<file path="src/rtl/sd_card_dat_responder.sv">
// Card-side DAT0 responder for the single-bit SD data path: receives write blocks
// (CRC16 check, status token, busy) and sources read blocks with CRC16.
module sd_card_dat_responder #(
    parameter int NAC         = 4,
    parameter int NWR         = 2,
    parameter int BUSY_CYCLES = 8
) (
    input  logic        sd_clock,
    input  logic        reset,
    input  logic        dat_in,
    output logic        dat_out,
    output logic        dat_oe,
    input  logic        read_req,
    input  logic        write_req,
    input  logic        multiple,
    input  logic [3:0]  blocks,
    input  logic        stop,
    input  logic [31:0] tx_data,
    output logic        tx_data_req,
    output logic [31:0] rx_data,
    output logic        rx_valid,
    output logic        crc_error,
    output logic        busy,
    output logic        done
);
    typedef enum logic [3:0] {
        IDLE, RD_WAIT, RD_START, RD_DATA, RD_CRC, RD_END,
        WR_WAIT_START, WR_DATA, WR_CRC, WR_END, WR_GAP, WR_STATUS, WR_BUSY
    } state_t;

    localparam logic [15:0] NAC_LAST  = 16'(NAC - 1);
    localparam logic [15:0] NWR_LAST  = 16'(NWR - 1);
    localparam logic [15:0] BUSY_LAST = 16'(BUSY_CYCLES - 1);

    state_t      state_q, state_d;
    logic [15:0] cnt_q, cnt_d;
    logic [3:0]  blk_q, blk_d;
    logic [3:0]  blocks_q, blocks_d;
    logic        mult_q, mult_d;
    logic [31:0] shift_q, shift_d;
    logic [15:0] crc_q, crc_d;
    logic [15:0] rx_crc_q, rx_crc_d;
    logic        err_q, err_d;
    logic [31:0] rx_data_q, rx_data_d;
    logic        rx_valid_q, rx_valid_d;
    logic        crc_error_q, crc_error_d;

    logic [3:0]  blk_inc;
    logic [3:0]  blocks_eff;
    logic        more;
    logic [4:0]  tok;

    function automatic logic [15:0] crc16_step(input logic [15:0] crc, input logic bit_in);
        logic fb;
        fb = crc[15] ^ bit_in;
        return {crc[14:0], 1'b0} ^ (fb ? 16'h1021 : 16'h0000);
    endfunction

    always_comb begin
        blk_inc    = (blk_q == 4'd15) ? 4'd15 : blk_q + 4'd1;
        blocks_eff = (blocks_q == 4'd0) ? 4'd1 : blocks_q;
        more       = mult_q && (blk_inc < blocks_eff);
        tok        = err_q ? 5'b01011 : 5'b00101;
    end

    always_comb begin
        state_d     = state_q;
        cnt_d       = cnt_q + 16'd1;
        blk_d       = blk_q;
        blocks_d    = blocks_q;
        mult_d      = mult_q;
        shift_d     = shift_q;
        crc_d       = crc_q;
        rx_crc_d    = rx_crc_q;
        err_d       = err_q;
        rx_data_d   = rx_data_q;
        rx_valid_d  = 1'b0;
        crc_error_d = 1'b0;
        dat_out     = 1'b1;
        dat_oe      = 1'b0;
        tx_data_req = 1'b0;
        done        = 1'b0;

        case (state_q)
            IDLE: begin
                cnt_d    = '0;
                blk_d    = '0;
                mult_d   = multiple;
                blocks_d = blocks;
                crc_d    = '0;
                if (!stop) begin
                    if (read_req) begin
                        state_d = RD_WAIT;
                    end else if (write_req) begin
                        state_d = WR_WAIT_START;
                    end
                end
            end
            RD_WAIT: begin
                dat_oe = 1'b1;
                if (cnt_q == NAC_LAST) begin
                    state_d = RD_START;
                    cnt_d   = '0;
                end
            end
            RD_START: begin
                dat_oe      = 1'b1;
                dat_out     = 1'b0;
                tx_data_req = 1'b1;
                shift_d     = tx_data;
                crc_d       = '0;
                state_d     = RD_DATA;
                cnt_d       = '0;
            end
            RD_DATA: begin
                dat_oe  = 1'b1;
                dat_out = shift_q[31];
                shift_d = {shift_q[30:0], 1'b0};
                crc_d   = crc16_step(crc_q, shift_q[31]);
                if (cnt_q == 16'd31) begin
                    state_d = RD_CRC;
                    cnt_d   = '0;
                end
            end
            RD_CRC: begin
                dat_oe  = 1'b1;
                dat_out = crc_q[15];
                crc_d   = {crc_q[14:0], 1'b0};
                if (cnt_q == 16'd15) begin
                    state_d = RD_END;
                    cnt_d   = '0;
                end
            end
            RD_END: begin
                dat_oe = 1'b1;
                blk_d  = blk_inc;
                cnt_d  = '0;
                if (more) begin
                    state_d = RD_WAIT;
                end else begin
                    done    = 1'b1;
                    state_d = IDLE;
                end
            end
            WR_WAIT_START: begin
                crc_d = '0;
                cnt_d = '0;
                if (!dat_in) begin
                    state_d = WR_DATA;
                end
            end
            WR_DATA: begin
                shift_d = {shift_q[30:0], dat_in};
                crc_d   = crc16_step(crc_q, dat_in);
                if (cnt_q == 16'd31) begin
                    state_d = WR_CRC;
                    cnt_d   = '0;
                end
            end
            WR_CRC: begin
                rx_crc_d = {rx_crc_q[14:0], dat_in};
                if (cnt_q == 16'd15) begin
                    state_d = WR_END;
                    cnt_d   = '0;
                end
            end
            WR_END: begin
                // dat_in here is the end bit; a 0 end bit is reported like a CRC mismatch
                err_d       = (rx_crc_q != crc_q) || !dat_in;
                rx_data_d   = shift_q;
                rx_valid_d  = 1'b1;
                crc_error_d = (rx_crc_q != crc_q) || !dat_in;
                state_d     = WR_GAP;
                cnt_d       = '0;
            end
            WR_GAP: begin
                if (cnt_q == NWR_LAST) begin
                    state_d = WR_STATUS;
                    cnt_d   = '0;
                end
            end
            WR_STATUS: begin
                dat_oe  = 1'b1;
                dat_out = tok[3'd4 - cnt_q[2:0]];
                if (cnt_q == 16'd4) begin
                    state_d = err_q ? IDLE : WR_BUSY;
                    cnt_d   = '0;
                end
            end
            WR_BUSY: begin
                dat_oe  = 1'b1;
                dat_out = 1'b0;
                if (cnt_q == BUSY_LAST) begin
                    blk_d = blk_inc;
                    cnt_d = '0;
                    if (more) begin
                        state_d = WR_WAIT_START;
                    end else begin
                        done    = 1'b1;
                        state_d = IDLE;
                    end
                end
            end
            default: begin
                state_d = IDLE;
            end
        endcase

        // Abort discards any partial block and suppresses completion pulses
        if (stop && state_q != IDLE) begin
            state_d     = IDLE;
            cnt_d       = '0;
            rx_data_d   = rx_data_q;
            rx_valid_d  = 1'b0;
            crc_error_d = 1'b0;
            tx_data_req = 1'b0;
            done        = 1'b0;
        end
    end

    always_ff @(posedge sd_clock) begin
        if (reset) begin
            state_q     <= IDLE;
            cnt_q       <= '0;
            blk_q       <= '0;
            blocks_q    <= '0;
            mult_q      <= 1'b0;
            shift_q     <= '0;
            crc_q       <= '0;
            rx_crc_q    <= '0;
            err_q       <= 1'b0;
            rx_data_q   <= '0;
            rx_valid_q  <= 1'b0;
            crc_error_q <= 1'b0;
        end else begin
            state_q     <= state_d;
            cnt_q       <= cnt_d;
            blk_q       <= blk_d;
            blocks_q    <= blocks_d;
            mult_q      <= mult_d;
            shift_q     <= shift_d;
            crc_q       <= crc_d;
            rx_crc_q    <= rx_crc_d;
            err_q       <= err_d;
            rx_data_q   <= rx_data_d;
            rx_valid_q  <= rx_valid_d;
            crc_error_q <= crc_error_d;
        end
    end

    assign rx_data   = rx_data_q;
    assign rx_valid  = rx_valid_q;
    assign crc_error = crc_error_q;
    assign busy      = (state_q != IDLE);

endmodule

</file>
<file path="config.mk">
export PLATFORM = asap7
export DESIGN_NAME = sd_card_dat_responder
export DESIGN_NICKNAME = d
export VERILOG_FILES = /design/src/rtl/sd_card_dat_responder.sv
export SDC_FILE = /design/constraint.sdc
export NUM_CORES = 1
export LEC_CHECK = 0
export BUFFER_PORTS_ARGS = -buffer_cell BUFx2_ASAP7_75t_R
export CAP_MARGIN = 20
export CORE_AREA = 1 1 17.8 19.7
export CORNER = BC
export CTS_BUF_LIST = BUFx4_ASAP7_75t_R BUFx8_ASAP7_75t_R BUFx16f_ASAP7_75t_R
export DETAILED_ROUTE_END_ITERATION = 10
export DIE_AREA = 0 0 18.8 20.7
export GPL_TIMING_DRIVEN = 0
export PLACE_DENSITY = 0.59
export SLEW_MARGIN = 20
export SYNTH_ARGS = -nofsm -noshare
export SYNTH_HDL_FRONTEND = slang
export SYNTH_SLANG_ARGS = --single-unit
export TNS_END_PERCENT = 100
</file>
<file path="constraint.sdc">
# times in ps, capacitances in fF
create_clock -name sd_clock -period 410 [get_ports sd_clock]
set_clock_uncertainty 15 [all_clocks]
set_input_delay 82 -clock sd_clock [delete_from_list [all_inputs] [get_ports sd_clock]]
set_output_delay 82 -clock sd_clock [all_outputs]
set_load 2 [all_outputs]
</file>
# Yosys cells after proc, flatten, opt, wreduce, memory -nomap -nowiden
# Cells that the tools add are included.
# Widths: inputs -> output; s select.
[op_classes]
n_addsub = 3
magnitude_cmp = 2
n_eq_ne = 31
n_mux = 43
n_bitwise = 6
reduce_logical = 21
[op_table]
columns = ["op", "count"]
rows = [
  ["$pmux 16 s7", 1],
  ["$mux 16", 6],
  ["$pmux 32 s3", 1],
  ["$mux 4", 17],
  ["$pmux 16 s4", 1],
  ["$pmux 4 s13", 1],
  ["$eq 16x3->1 const B", 2],
  ["$xor 16x13->16", 2],
  ["$mux 13", 2],
  ["$eq 4x4->1 const B", 6],
  ["$ne 2x2->1 const B", 10],
  ["$add 16x1->16 const B", 1],
  ["$eq 16x1->1 const B", 1],
  ["$eq 16x2->1 const B", 1],
  ["$eq 16x4->1 const B", 1],
  ["$eq 16x5->1 const B", 1],
  ["$eq 4x3->1 const B", 4],
  ["$ne 16x16->1", 1],
  ["$pmux 4 s3", 1],
  ["$reduce_and 11->1", 1],
  ["$mux 1", 9],
  ["$eq 4x2->1 const B", 2],
  ["$logic_not 4->1", 2],
  ["$reduce_bool 4->1", 2],
  ["other kinds (21)", 30],
]
[totals]
register_bits = 128
input_bits = 43
elab_cells = 118

# Depth between registers and ports, before layout
# Gate-level depths: netlist (run 1).
[depth]
ltp_word = 8
depth_mapped = 9
mapped_depth_nobuf = 7

# Worst setup path after synthesis (run 1)
# Ideal clock, no wire load.
[synth_timing]
kind = "register -> register"
from = "register cnt_q[1]"
to = "register cnt_q[15]"
setup_time_ps = 14.9
arrival_time_ps = 253.4
required_ps = 380.1
setup_slack_ps = 126.7
stages_incl_launch_ff = 8
n_path_buf = 0
period_less_slack_ps = 283.3
path_cell_list = "DFFHQNx1 OR5x1 OR5x1 OR3x1 OR2x2 OR4x1 XOR2x2 AND2x4"
[synth_between]
elab_chain_cells = 3
[synth_rtl]
columns = ["element", "line", "source"]
rows = [
  ["start: declaration", "36", "logic [15:0] cnt_q, cnt_d;"],
  ["start signal: assignment", "237", "cnt_q <= cnt_d;"],
  ["$add 16x1->16 (tied with other cells)", "68", "cnt_d = cnt_q + 16'd1;"],
  ["$mux 16 (tied with other cells)", "193", "if (cnt_q == BUSY_LAST) begin"],
  ["$pmux 16 s7 (*)", "84", "case (state_q)"],
]
# Every way passes the cells marked *; elsewhere a longest branch is shown, timed or not.
# A chain may end at the register's enable or synchronous reset.

# Worst setup path after layout (run 1)
[layout_timing]
from = "register cnt_q[9]"
to = "output port done"
[layout_between]
elab_chain_cells = 4
[layout_rtl]
columns = ["element", "line", "source"]
rows = [
  ["$eq 16x3->1", "193", ""],
  ["$mux 1", "193", ""],
  ["$pmux 1 s2", "84", ""],
  ["$mux 1", "210", "if (stop && state_q != IDLE) begin"],
  ["end: declaration", "24", "output logic done"],
]
# Every way passes these cells.

==> results of run 1 <==
[area by class of cell]
type	count	area (um^2)	area share (%)
buffer	46	3.353	3.046
multi-input combinational	438	47.78	43.40
sequential	128	37.32	33.91
tap	136	3.966	3.603
inverter	80	3.499	3.179
timing repair buffer	80	5.832	5.298
clock buffer	20	5.978	5.430
clock inverter	12	2.347	2.132
[synth_stat cells]
master,count,area (um^2)
XOR2x2,20,3.208
OR4x1,9,0.9185
AO32x1,3,0.3499
BUFx2,46,3.353
AND2x4,1,0.1458
AO22x1,1,0.1312
AND5x1,2,0.2333
OAI21x1,7,0.8165
AOI21x1,2,0.2333
OR2x2,14,1.225
DFFHQNx1,128,37.32
AND3x1,30,2.624
AND2x2,31,2.712
NOR2x1,6,0.5249
OA21x2,12,1.225
NAND3x1,3,0.4811
INVx1,80,3.499
AOI211x1,35,6.124
OR3x1,17,1.487
AO21x1,14,1.225
OAI22x1,13,1.895
OA211x2,97,11.31
XNOR2x2,1,0.1604
NAND2x1,108,9.448
AND4x1,7,0.7144
OR5x1,5,0.5832
[state kept, by name (all words and copies together) (netlist names)]
name,flops
rx_data,32
shift_q,32
cnt_q,16
crc_q,16
rx_crc_q,16
blk_q,4
blocks_q,4
state_q,4
crc_error,1
err_q,1
mult_q,1
rx_valid,1
[metal layers]
layer	wire, um	vias to the layer above	part of all wire [%]
M1	-	2598	-
M2	787	3519	41
M3	923	300	48
M4	148	54	7.7
M5	52	0	2.7
M6	0	0	0
M7	0	-	0
[stage by stage]
stage | setup slack (ps) | total power [W] | hold slack (ps) | cells
after floorplan | 126.7 | 0.001439 | 27.31 | 692
after global placement | 109.6 | 0.001558 | 29.11 | 908
after detailed placement | 108.8 | 0.001557 | 28.65 | 908
after CTS | 24.90 | 0.002278 | 6.129 | 940
after global routing | 12.94 | 0.002338 | 2.247 | 940
final | 22.21 | 0.002269 | 5.375 | 940
[cell usage in the layout, fill, tap and decap left out, types with 2 or more instances in the layout]
cell          netlist  layout
DFFHQNx1          128     128
BUFx2              46     126
NAND2x1           108     108
OA211x2            97      97
INVx1              80      80
AOI211x1           35      35
AND2x2             31      31
AND3x1             30      30
XOR2x2             20      20
BUFx16f             0      18
OR3x1              17      17
OR2x2              14      14
AO21x1             14      14
OAI22x1            13      13
OA21x2             12      12
OR4x1               9       9
OAI21x1             7       7
AND4x1              7       7
NOR2x1              6       6
OR5x1               5       5
CKINVDCx5p33        0       5
AO32x1              3       3
NAND3x1             3       3
INVx6               0       3
AOI21x1             2       2
AND5x1              2       2
BUFx4               0       2
INVx3               0       2
[how the worst max path moves through the flow]
stage | end | startpoint | slack, ps | cells past startpoint
finish | done | cnt_q[9]$_SDFF_PP0_ | 22 | 7
global route | done | cnt_q[9]$_SDFF_PP0_ | 13 | 7
CTS | done | cnt_q[9]$_SDFF_PP0_ | 25 | 7
detailed placement | done | cnt_q[9]$_SDFF_PP0_ | 109 | 7
global placement | done | cnt_q[9]$_SDFF_PP0_ | 110 | 7
floorplan | cnt_q[15]$_SDFF_PP0_ | cnt_q[1]$_SDFF_PP0_ | 127 | 7
[power groups by stage]
stage / clock [W] / combinational [W] / sequential, W
after floorplan: 0 / 0.000748 / 0.000690
after global placement: 0 / 0.000857 / 0.000701
after detailed placement: 0 / 0.000856 / 0.000701
after CTS: 0.000733 / 0.000859 / 0.000685
after global routing: 0.000751 / 0.000898 / 0.000690
final: 0.000728 / 0.000856 / 0.000685
[critical path: cells and delay by family, from the launching register on]
family                 cells  cell delay, ps
and+or+nand+nor            3              92
DFF                        1              46
buffers and inverters      2              32
AOI/OAI and AO/OA          2              36
[cells by family (layout without fill, tap and decap cells)]
kind of cell,count (synthesis),count (layout),share of synthesized area [%]
AOI/OAI and AO/OA,184,184,25.35
DFF,128,128,40.59
and+or+nand+nor,233,233,22.94
xor gates and xnor gates,21,21,3.663
buffers and inverters,126,238,7.452
==> results.toml, run 1 <==
[outcome]
status = "complete, no violations"

[power]
p_sw_share_pct = 35.01
seq_power_share_pct = 30.2
power-per-cell-area_mw_per_mm2 = 20610
p_clk_share_pct = 32.1
p_int_w = 0.001474
power_frac_comb_pct = 37.7
p_sw_w = 0.0007943
leakagePower_nw = 71.59
ir_drop_uv = 6014

[synth]
netlist_area_um2 = 91.96
yosysWarnings = 1
synthesis.nets = 735
avgSynthCellArea_um2 = 0.1329
synth-seq-cells = 128
synth_cell_types = 26
synth_cells = 692
synth_seq_area_share_pct = 40.59

[cts]
clk_latency_ps = 83
cts_setup_buffers = 0
clkSinkCount = 128
clk_path_buf_depth = 2
tritoncts = "done"
numCtsBuffers = 17
clk_pin_slew_ps = 12
cts_hold_buffers = 0
cts.htree.levels = 4
cts_resized = 0
cts-root-buf = "BUFx4"

[floorplanning]
core_area_um2 = 307.3
rows = 68
ioPinCount = 82
die_h_um = 20.70
die_area_um2 = 389.2
die_w_um = 18.80
start_util_pct = 29.92

[drt]
vias = 6471
avgRoutedWirePerCell_um = 2.033
viasPerCell = 6.884
drtAntennaViolNets = 0
drt-total-wl_um = 1911
drtIter0Drc = 157
dr.pass1.iters = 4
drc = 0

[critical_path]
crit_type = "register to primary output"
r2r_cells = 7
cp_slowest_cell = "DFFHQNx1"
crit_top_cell = "AND4x1"
cp.arrival_ps = 291
worst_ep_required_time_ps = 313
path_cells = "AND4x1, AND4x1, AND4x1, OA21x2, INVx1, AOI211x1, BUFx2"
r2r_slack_ps = 114
critPathMaxStageDelay_ps = 46
crit_path_end_kind = "primary output"
start_kind = "register"
timing.rr.end = "cnt_q[15]$_SDFF_PP0_"
path_max_fanout = 6
r2r-start = "cnt_q[1]$_SDFF_PP0_"

[cells_and_area]
final_cell_area_um2 = 110.1
fill_cells = 1438
area_delta_synth_final_pct = 19.71
nNetsFinal = 834
postLayoutCoreUtil_pct = 35.82
drive_gt1_share_pct = 41.54
diodes = 0

[timing]
relSlewSlack_pct = 73.74
final.period_utilization_pct = 94.58
final-hold-violation-count = 0
tightest_slew_ps = 84.04
max_freq_mhz = 2579
maxSlewViolCount = 0
setup_viol = 0
setup_tns_ps = 0
fin_crit_ps = 387.8
rsz0062_at_grt = "false"

[placed_design]
dp_hpwl_um = 1427
io_buffers = 80
placed_cell_area_um2 = 101.8
routabilityCongestion = 0.5342

[grt]
first_global_vias = 6039
grt.total_usage_pct = 6.029
grt_pass1_wl_um = 3015
grt_use_m4_pct = 1.807
grt_overflow = 0
gr-usage-m3_pct = 11.78
top_usage_layer = "M2"
grt_use_m2_pct = 13.98
grt_max_degree = 17

[worst_hold_path]
min_from = "multiple"
min_to = "mult_q$_SDFFE_PP0P_"
hold_class = "input port to register"
hold_depth = 2

[job]
drv_cap = 0
Note: power is estimated with default switching activity, not from simulation.
==> inputs of run 2 (changes only) <==
--- a/config.mk
+++ b/config.mk
@@ -7,13 +7,15 @@
 export LEC_CHECK = 0
 export BUFFER_PORTS_ARGS = -buffer_cell BUFx2_ASAP7_75t_R
 export CAP_MARGIN = 20
+export CELL_PAD_IN_SITES_DETAIL_PLACEMENT = 0
+export CELL_PAD_IN_SITES_GLOBAL_PLACEMENT = 1
 export CORE_AREA = 1 1 17.8 19.7
 export CORNER = BC
 export CTS_BUF_LIST = BUFx4_ASAP7_75t_R BUFx8_ASAP7_75t_R BUFx16f_ASAP7_75t_R
 export DETAILED_ROUTE_END_ITERATION = 10
 export DIE_AREA = 0 0 18.8 20.7
 export GPL_TIMING_DRIVEN = 0
-export PLACE_DENSITY = 0.59
+export PLACE_DENSITY = 0.68
 export SLEW_MARGIN = 20
 export SYNTH_ARGS = -nofsm -noshare
 export SYNTH_HDL_FRONTEND = slang
==> run 2 against run 1 <==
Net effect:
- setup slack worse by 3.0 ps
- power increased by 0.52%
- sequential cell count unchanged
- count of clock-buffer cells in the layout increased by 2
- critical endpoint unchanged
- critical path type unchanged
- critical path depth stayed put
- cell area shrank 0.64%
==> results.toml, run 2 (synthesized netlist as in run 1, its figures left out) <==
[worst_hold_path]
hold_class = "input port to register"

[cells_and_area]
area_delta_synth_final_pct = 18.95
layout_commonest_cell = "DFFHQNx1"
layout_common_cells = "DFFHQNx1 (128), BUFx2 (126), NAND2x1 (108), OA211x2 (97), INVx1 (80)"
fin_cells = 939
nNetsFinal = 834
diodes = 0
drive_gt1_share_pct = 41.47
fill_cells = 1461

[critical_path]
crit_type = "register to primary output"
cp.arrival_ps = 294
path_max_fanout = 6
crit_path_end_kind = "primary output"
worst_ep_required_time_ps = 313
start_kind = "register"

[timing]
final.period_utilization_pct = 95.32
setup_viol = 0
fin_crit_ps = 390.8
final-hold-violation-count = 0
relSlewSlack_pct = 71.28
setup_tns_ps = 0
maxSlewViolCount = 0
tightest_slew_ps = 91.90
hold_ws_ps = 3.679
setup_ws_ps = 19.18
max_freq_mhz = 2559
rsz0062_at_grt = "false"

[floorplanning]
rows = 68
ioPinCount = 82
die_w_um = 18.80
start_util_pct = 29.92
die_h_um = 20.70
die_area_um2 = 389.2
core_area_um2 = 307.3

[drt]
viasPerCell = 6.787
drt-m2-wl_um = 805
drc = 0
wl_m4_um = 122
dr_wl_m3_um = 929
vias = 6373
avgRoutedWirePerCell_um = 2.046
dr.pass1.iters = 3
drtIter0Drc = 115
drt-total-wl_um = 1921
drtAntennaViolNets = 0

[cts]
cts_hold_buffers = 0
tritoncts = "done"
cts.htree.levels = 4
clkSinkCount = 128
numCtsBuffers = 17
clk_pin_slew_ps = 11
cts-root-buf = "BUFx4"
cts_resized = 0
cts_setup_buffers = 0
clk_path_buf_depth = 2
clk_latency_ps = 85

[power]
leakagePower_nw = 71.76
ir_drop_uv = 6549
power-per-cell-area_mw_per_mm2 = 20850

[placed_design]
dpl.cell_count = 908
routabilityCongestion = 0.5305
io_buffers = 80
dp_hpwl_um = 1460
pre_cts_ws_ps = 106.1

[grt]
grt_max_degree = 17
first_global_vias = 5933
grt_overflow = 0
grt.total_usage_pct = 6.068
grt_pass1_wl_um = 3018

[outcome]
status = "complete, no violations"

[job]
drv_cap = 0
[run 2: cell type report]
| class | instances | area, um^2 | area share [%] |
|---|---|---|---|
| clock inverters | 9 | 0.9331 | 0.8531 |
| well taps | 136 | 3.966 | 3.626 |
| plain buffers | 46 | 3.353 | 3.066 |
| repair buffers | 80 | 5.832 | 5.332 |
| clock buffers | 22 | 6.692 | 6.118 |
| flip-flops and latches | 128 | 37.32 | 34.12 |
| inverters | 80 | 3.499 | 3.199 |
| multi-input cells | 438 | 47.78 | 43.68 |
[run 2: through the flow]
step / utilization, % / area (um^2) / total power, W
floorplan: - / 91.96 / 0.001439
global placement: 33.11 / 101.8 / 0.001560
detailed placement: 33.11 / 101.8 / 0.001558
CTS: 35.59 / 109.4 / 0.002292
global route: 35.59 / 109.4 / 0.002352
finish: 35.59 / 109.4 / 0.002280
[run 2: worst paths after layout]
kind	start	endpoint	slack, ps	cells past startpoint
setup / recovery	cnt_q[9]$_SDFF_PP0_	done	19	7
hold / removal	multiple	mult_q$_SDFFE_PP0P_	4	2
setup reg to reg	cnt_q[2]$_SDFF_PP0_	cnt_q[15]$_SDFF_PP0_	112	7
hold reg to reg	shift_q[18]$_SDFFE_PP0P_	shift_q[19]$_SDFFE_PP0P_	22	1
[run 2: metal layers]
metal	vias to the layer above	global-route usage (%)	share of wire (%)
M1	2597	-	-
M4	50	1.909	6.4
M2	3489	13.80	42
M3	237	11.88	48
M6	0	0	0
M7	-	0	0
M5	0	2.095	3.3
[run 2: where the power goes]
part,leakage [nW],internal [W],total [W],switching [W]
Sequential,21.0,0.000615,0.000684,0.0000696
Combinational,43.5,0.000404,0.000857,0.000452
Clock,7.27,0.000495,0.000739,0.000244
Total,71.8,0.00151,0.00228,0.000766
[run 2: critical path, cell delays in order, from the launching register on]
cell and delay [ps]:
DFFHQNx1 45, AND4x1 33, AND4x1 35, AND4x1 25, OA21x2 23, INVx1 15, AOI211x1 13, BUFx2 17
==> inputs of run 3 (changes only) <==
--- a/config.mk
+++ b/config.mk
@@ -15,6 +15,7 @@
 export DETAILED_ROUTE_END_ITERATION = 10
 export DIE_AREA = 0 0 18.8 20.7
 export GPL_TIMING_DRIVEN = 0
+export HOLD_SLACK_MARGIN = 15.0
 export PLACE_DENSITY = 0.68
 export SLEW_MARGIN = 20
 export SYNTH_ARGS = -nofsm -noshare
==> run 3 against run 2 <==
Net effect:
- global-route usage hardly changed
- setup slack worse by 0.47 ps
- worst hold slack better by 13 ps
- first-iteration DRC count is 19% higher
- sequential cell count stayed put
- sequential power hardly changed
==> results.toml, run 3 (synthesized netlist as in run 1, its figures left out) <==
[grt]
grt.total_usage_pct = 6.070
first_global_vias = 5954
grt_max_degree = 17
grt_pass1_wl_um = 3019
grt_overflow = 0

[placed_design]
routabilityCongestion = 0.5305
io_buffers = 80
dp_hpwl_um = 1460
pre_cts_ws_ps = 106.1

[floorplanning]
ioPinCount = 82
rows = 68
start_util_pct = 29.92
core_area_um2 = 307.3
die_w_um = 18.80
die_area_um2 = 389.2
die_h_um = 20.70

[timing]
relSlewSlack_pct = 71.02
final.period_utilization_pct = 95.44
final-hold-violation-count = 0
setup_viol = 0
setup_ws_ps = 18.71
fin_crit_ps = 391.3
setup_tns_ps = 0
tightest_slew_ps = 92.74
maxSlewViolCount = 0
max_freq_mhz = 2556
rsz0062_at_grt = "false"

[critical_path]
crit_path_end_kind = "primary output"
worst_ep_required_time_ps = 313
crit_type = "register to primary output"
worstSetupStartpoint = "cnt_q[9]$_SDFF_PP0_"
cp.arrival_ps = 294
start_kind = "register"
r2r-start = "cnt_q[2]$_SDFF_PP0_"
path_max_fanout = 6

[cts]
tritoncts = "done"
numCtsBuffers = 17
cts-root-buf = "BUFx4"
clk_path_buf_depth = 2
cts.htree.levels = 4
cts_resized = 0
clk_latency_ps = 86
clk_pin_slew_ps = 11
clkSinkCount = 128
cts_setup_buffers = 0
cts_hold_buffers = 5

[cells_and_area]
fill_cells = 1471
nNetsFinal = 843
layout_commonest_cell = "BUFx2"
area_delta_synth_final_pct = 19.66
diodes = 0
layout_common_cells = "BUFx2 (135), DFFHQNx1 (128), NAND2x1 (108), OA211x2 (97), INVx1 (80)"
drive_gt1_share_pct = 42.12

[worst_hold_path]
hold_class = "input port to register"
min_from = "tx_data[27]"

[drt]
drtIter0Drc = 137
vias = 6427
drc = 0
dr.pass1.iters = 4
drtAntennaViolNets = 0
viasPerCell = 6.780
avgRoutedWirePerCell_um = 2.030
drt-total-wl_um = 1924

[power]
ir_drop_uv = 6551
leakagePower_nw = 72.15
power-per-cell-area_mw_per_mm2 = 20750
finalPower_w = 0.002283

[outcome]
status = "complete, no violations"

[job]
drv_cap = 0
[run 3: changes by cell type in the layout (fill, tap and decap cells not counted)]
cell / change
BUFx2: +9
[run 3: report_power, final]
| part | internal (W) | total, W | switching [W] |
|---|---|---|---|
| combinational | 0.000406 | 0.000858 | 0.000453 |
| clock | 0.000496 | 0.000740 | 0.000245 |
| sequential | 0.000615 | 0.000684 | 0.0000697 |
| total | 0.00152 | 0.00228 | 0.000767 |
[run 3: area by class of cell]
| class | count | area, um^2 | share of cell area [%] |
|---|---|---|---|
| clock inverter | 9 | 0.9331 | 0.8480 |
| sequential | 128 | 37.32 | 33.92 |
| timing repair buffer | 89 | 6.488 | 5.896 |
| buffer | 46 | 3.353 | 3.048 |
| clock buffer | 22 | 6.692 | 6.082 |
| inverter | 80 | 3.499 | 3.180 |
| multi-input combinational | 438 | 47.78 | 43.42 |
| tap | 136 | 3.966 | 3.604 |
[run 3: metrics by stage]
| step | std cells | cell area (um^2) | hold slack, ps | utilization, % |
|---|---|---|---|---|
| after global placement | 908 | 101.8 | 28.99 | 33.11 |
| after floorplan | 692 | 91.96 | 27.31 | - |
| final | 948 | 110.0 | 16.44 | 35.80 |
| after detailed placement | 908 | 101.8 | 28.80 | 33.11 |
| after global routing | 948 | 110.0 | 15.03 | 35.80 |
| after CTS | 944 | 109.7 | 15.09 | 35.71 |
[run 3: worst paths after layout]
path	cells past startpoint	slack, ps	end
max	7	19	done
min	4	16	shift_q[27]$_SDFFE_PP0P_
max reg2reg	7	112	cnt_q[15]$_SDFF_PP0_
min reg2reg	1	22	shift_q[5]$_SDFFE_PP0P_
[run 3: critical path: stages, from the launching register on]
cell      delay (ps)
DFFHQNx1          45
AND4x1            33
AND4x1            35
AND4x1            25
OA21x2            23
INVx1             15
AOI211x1          13
BUFx2             17
[run 3: layer usage]
| layer | routed length, um | vias to the layer above | share of wire (%) | track usage [%] |
|---|---|---|---|---|
| M4 | 128 | 50 | 6.7 | 1.889 |
| M3 | 936 | 256 | 49 | 11.93 |
| M6 | 0 | 0 | 0 | 0 |
| M1 | - | 2615 | - | - |
| M7 | 0 | - | 0 | 0 |
| M2 | 798 | 3506 | 41 | 13.81 |
| M5 | 60 | 0 | 3.1 | 2.033 |
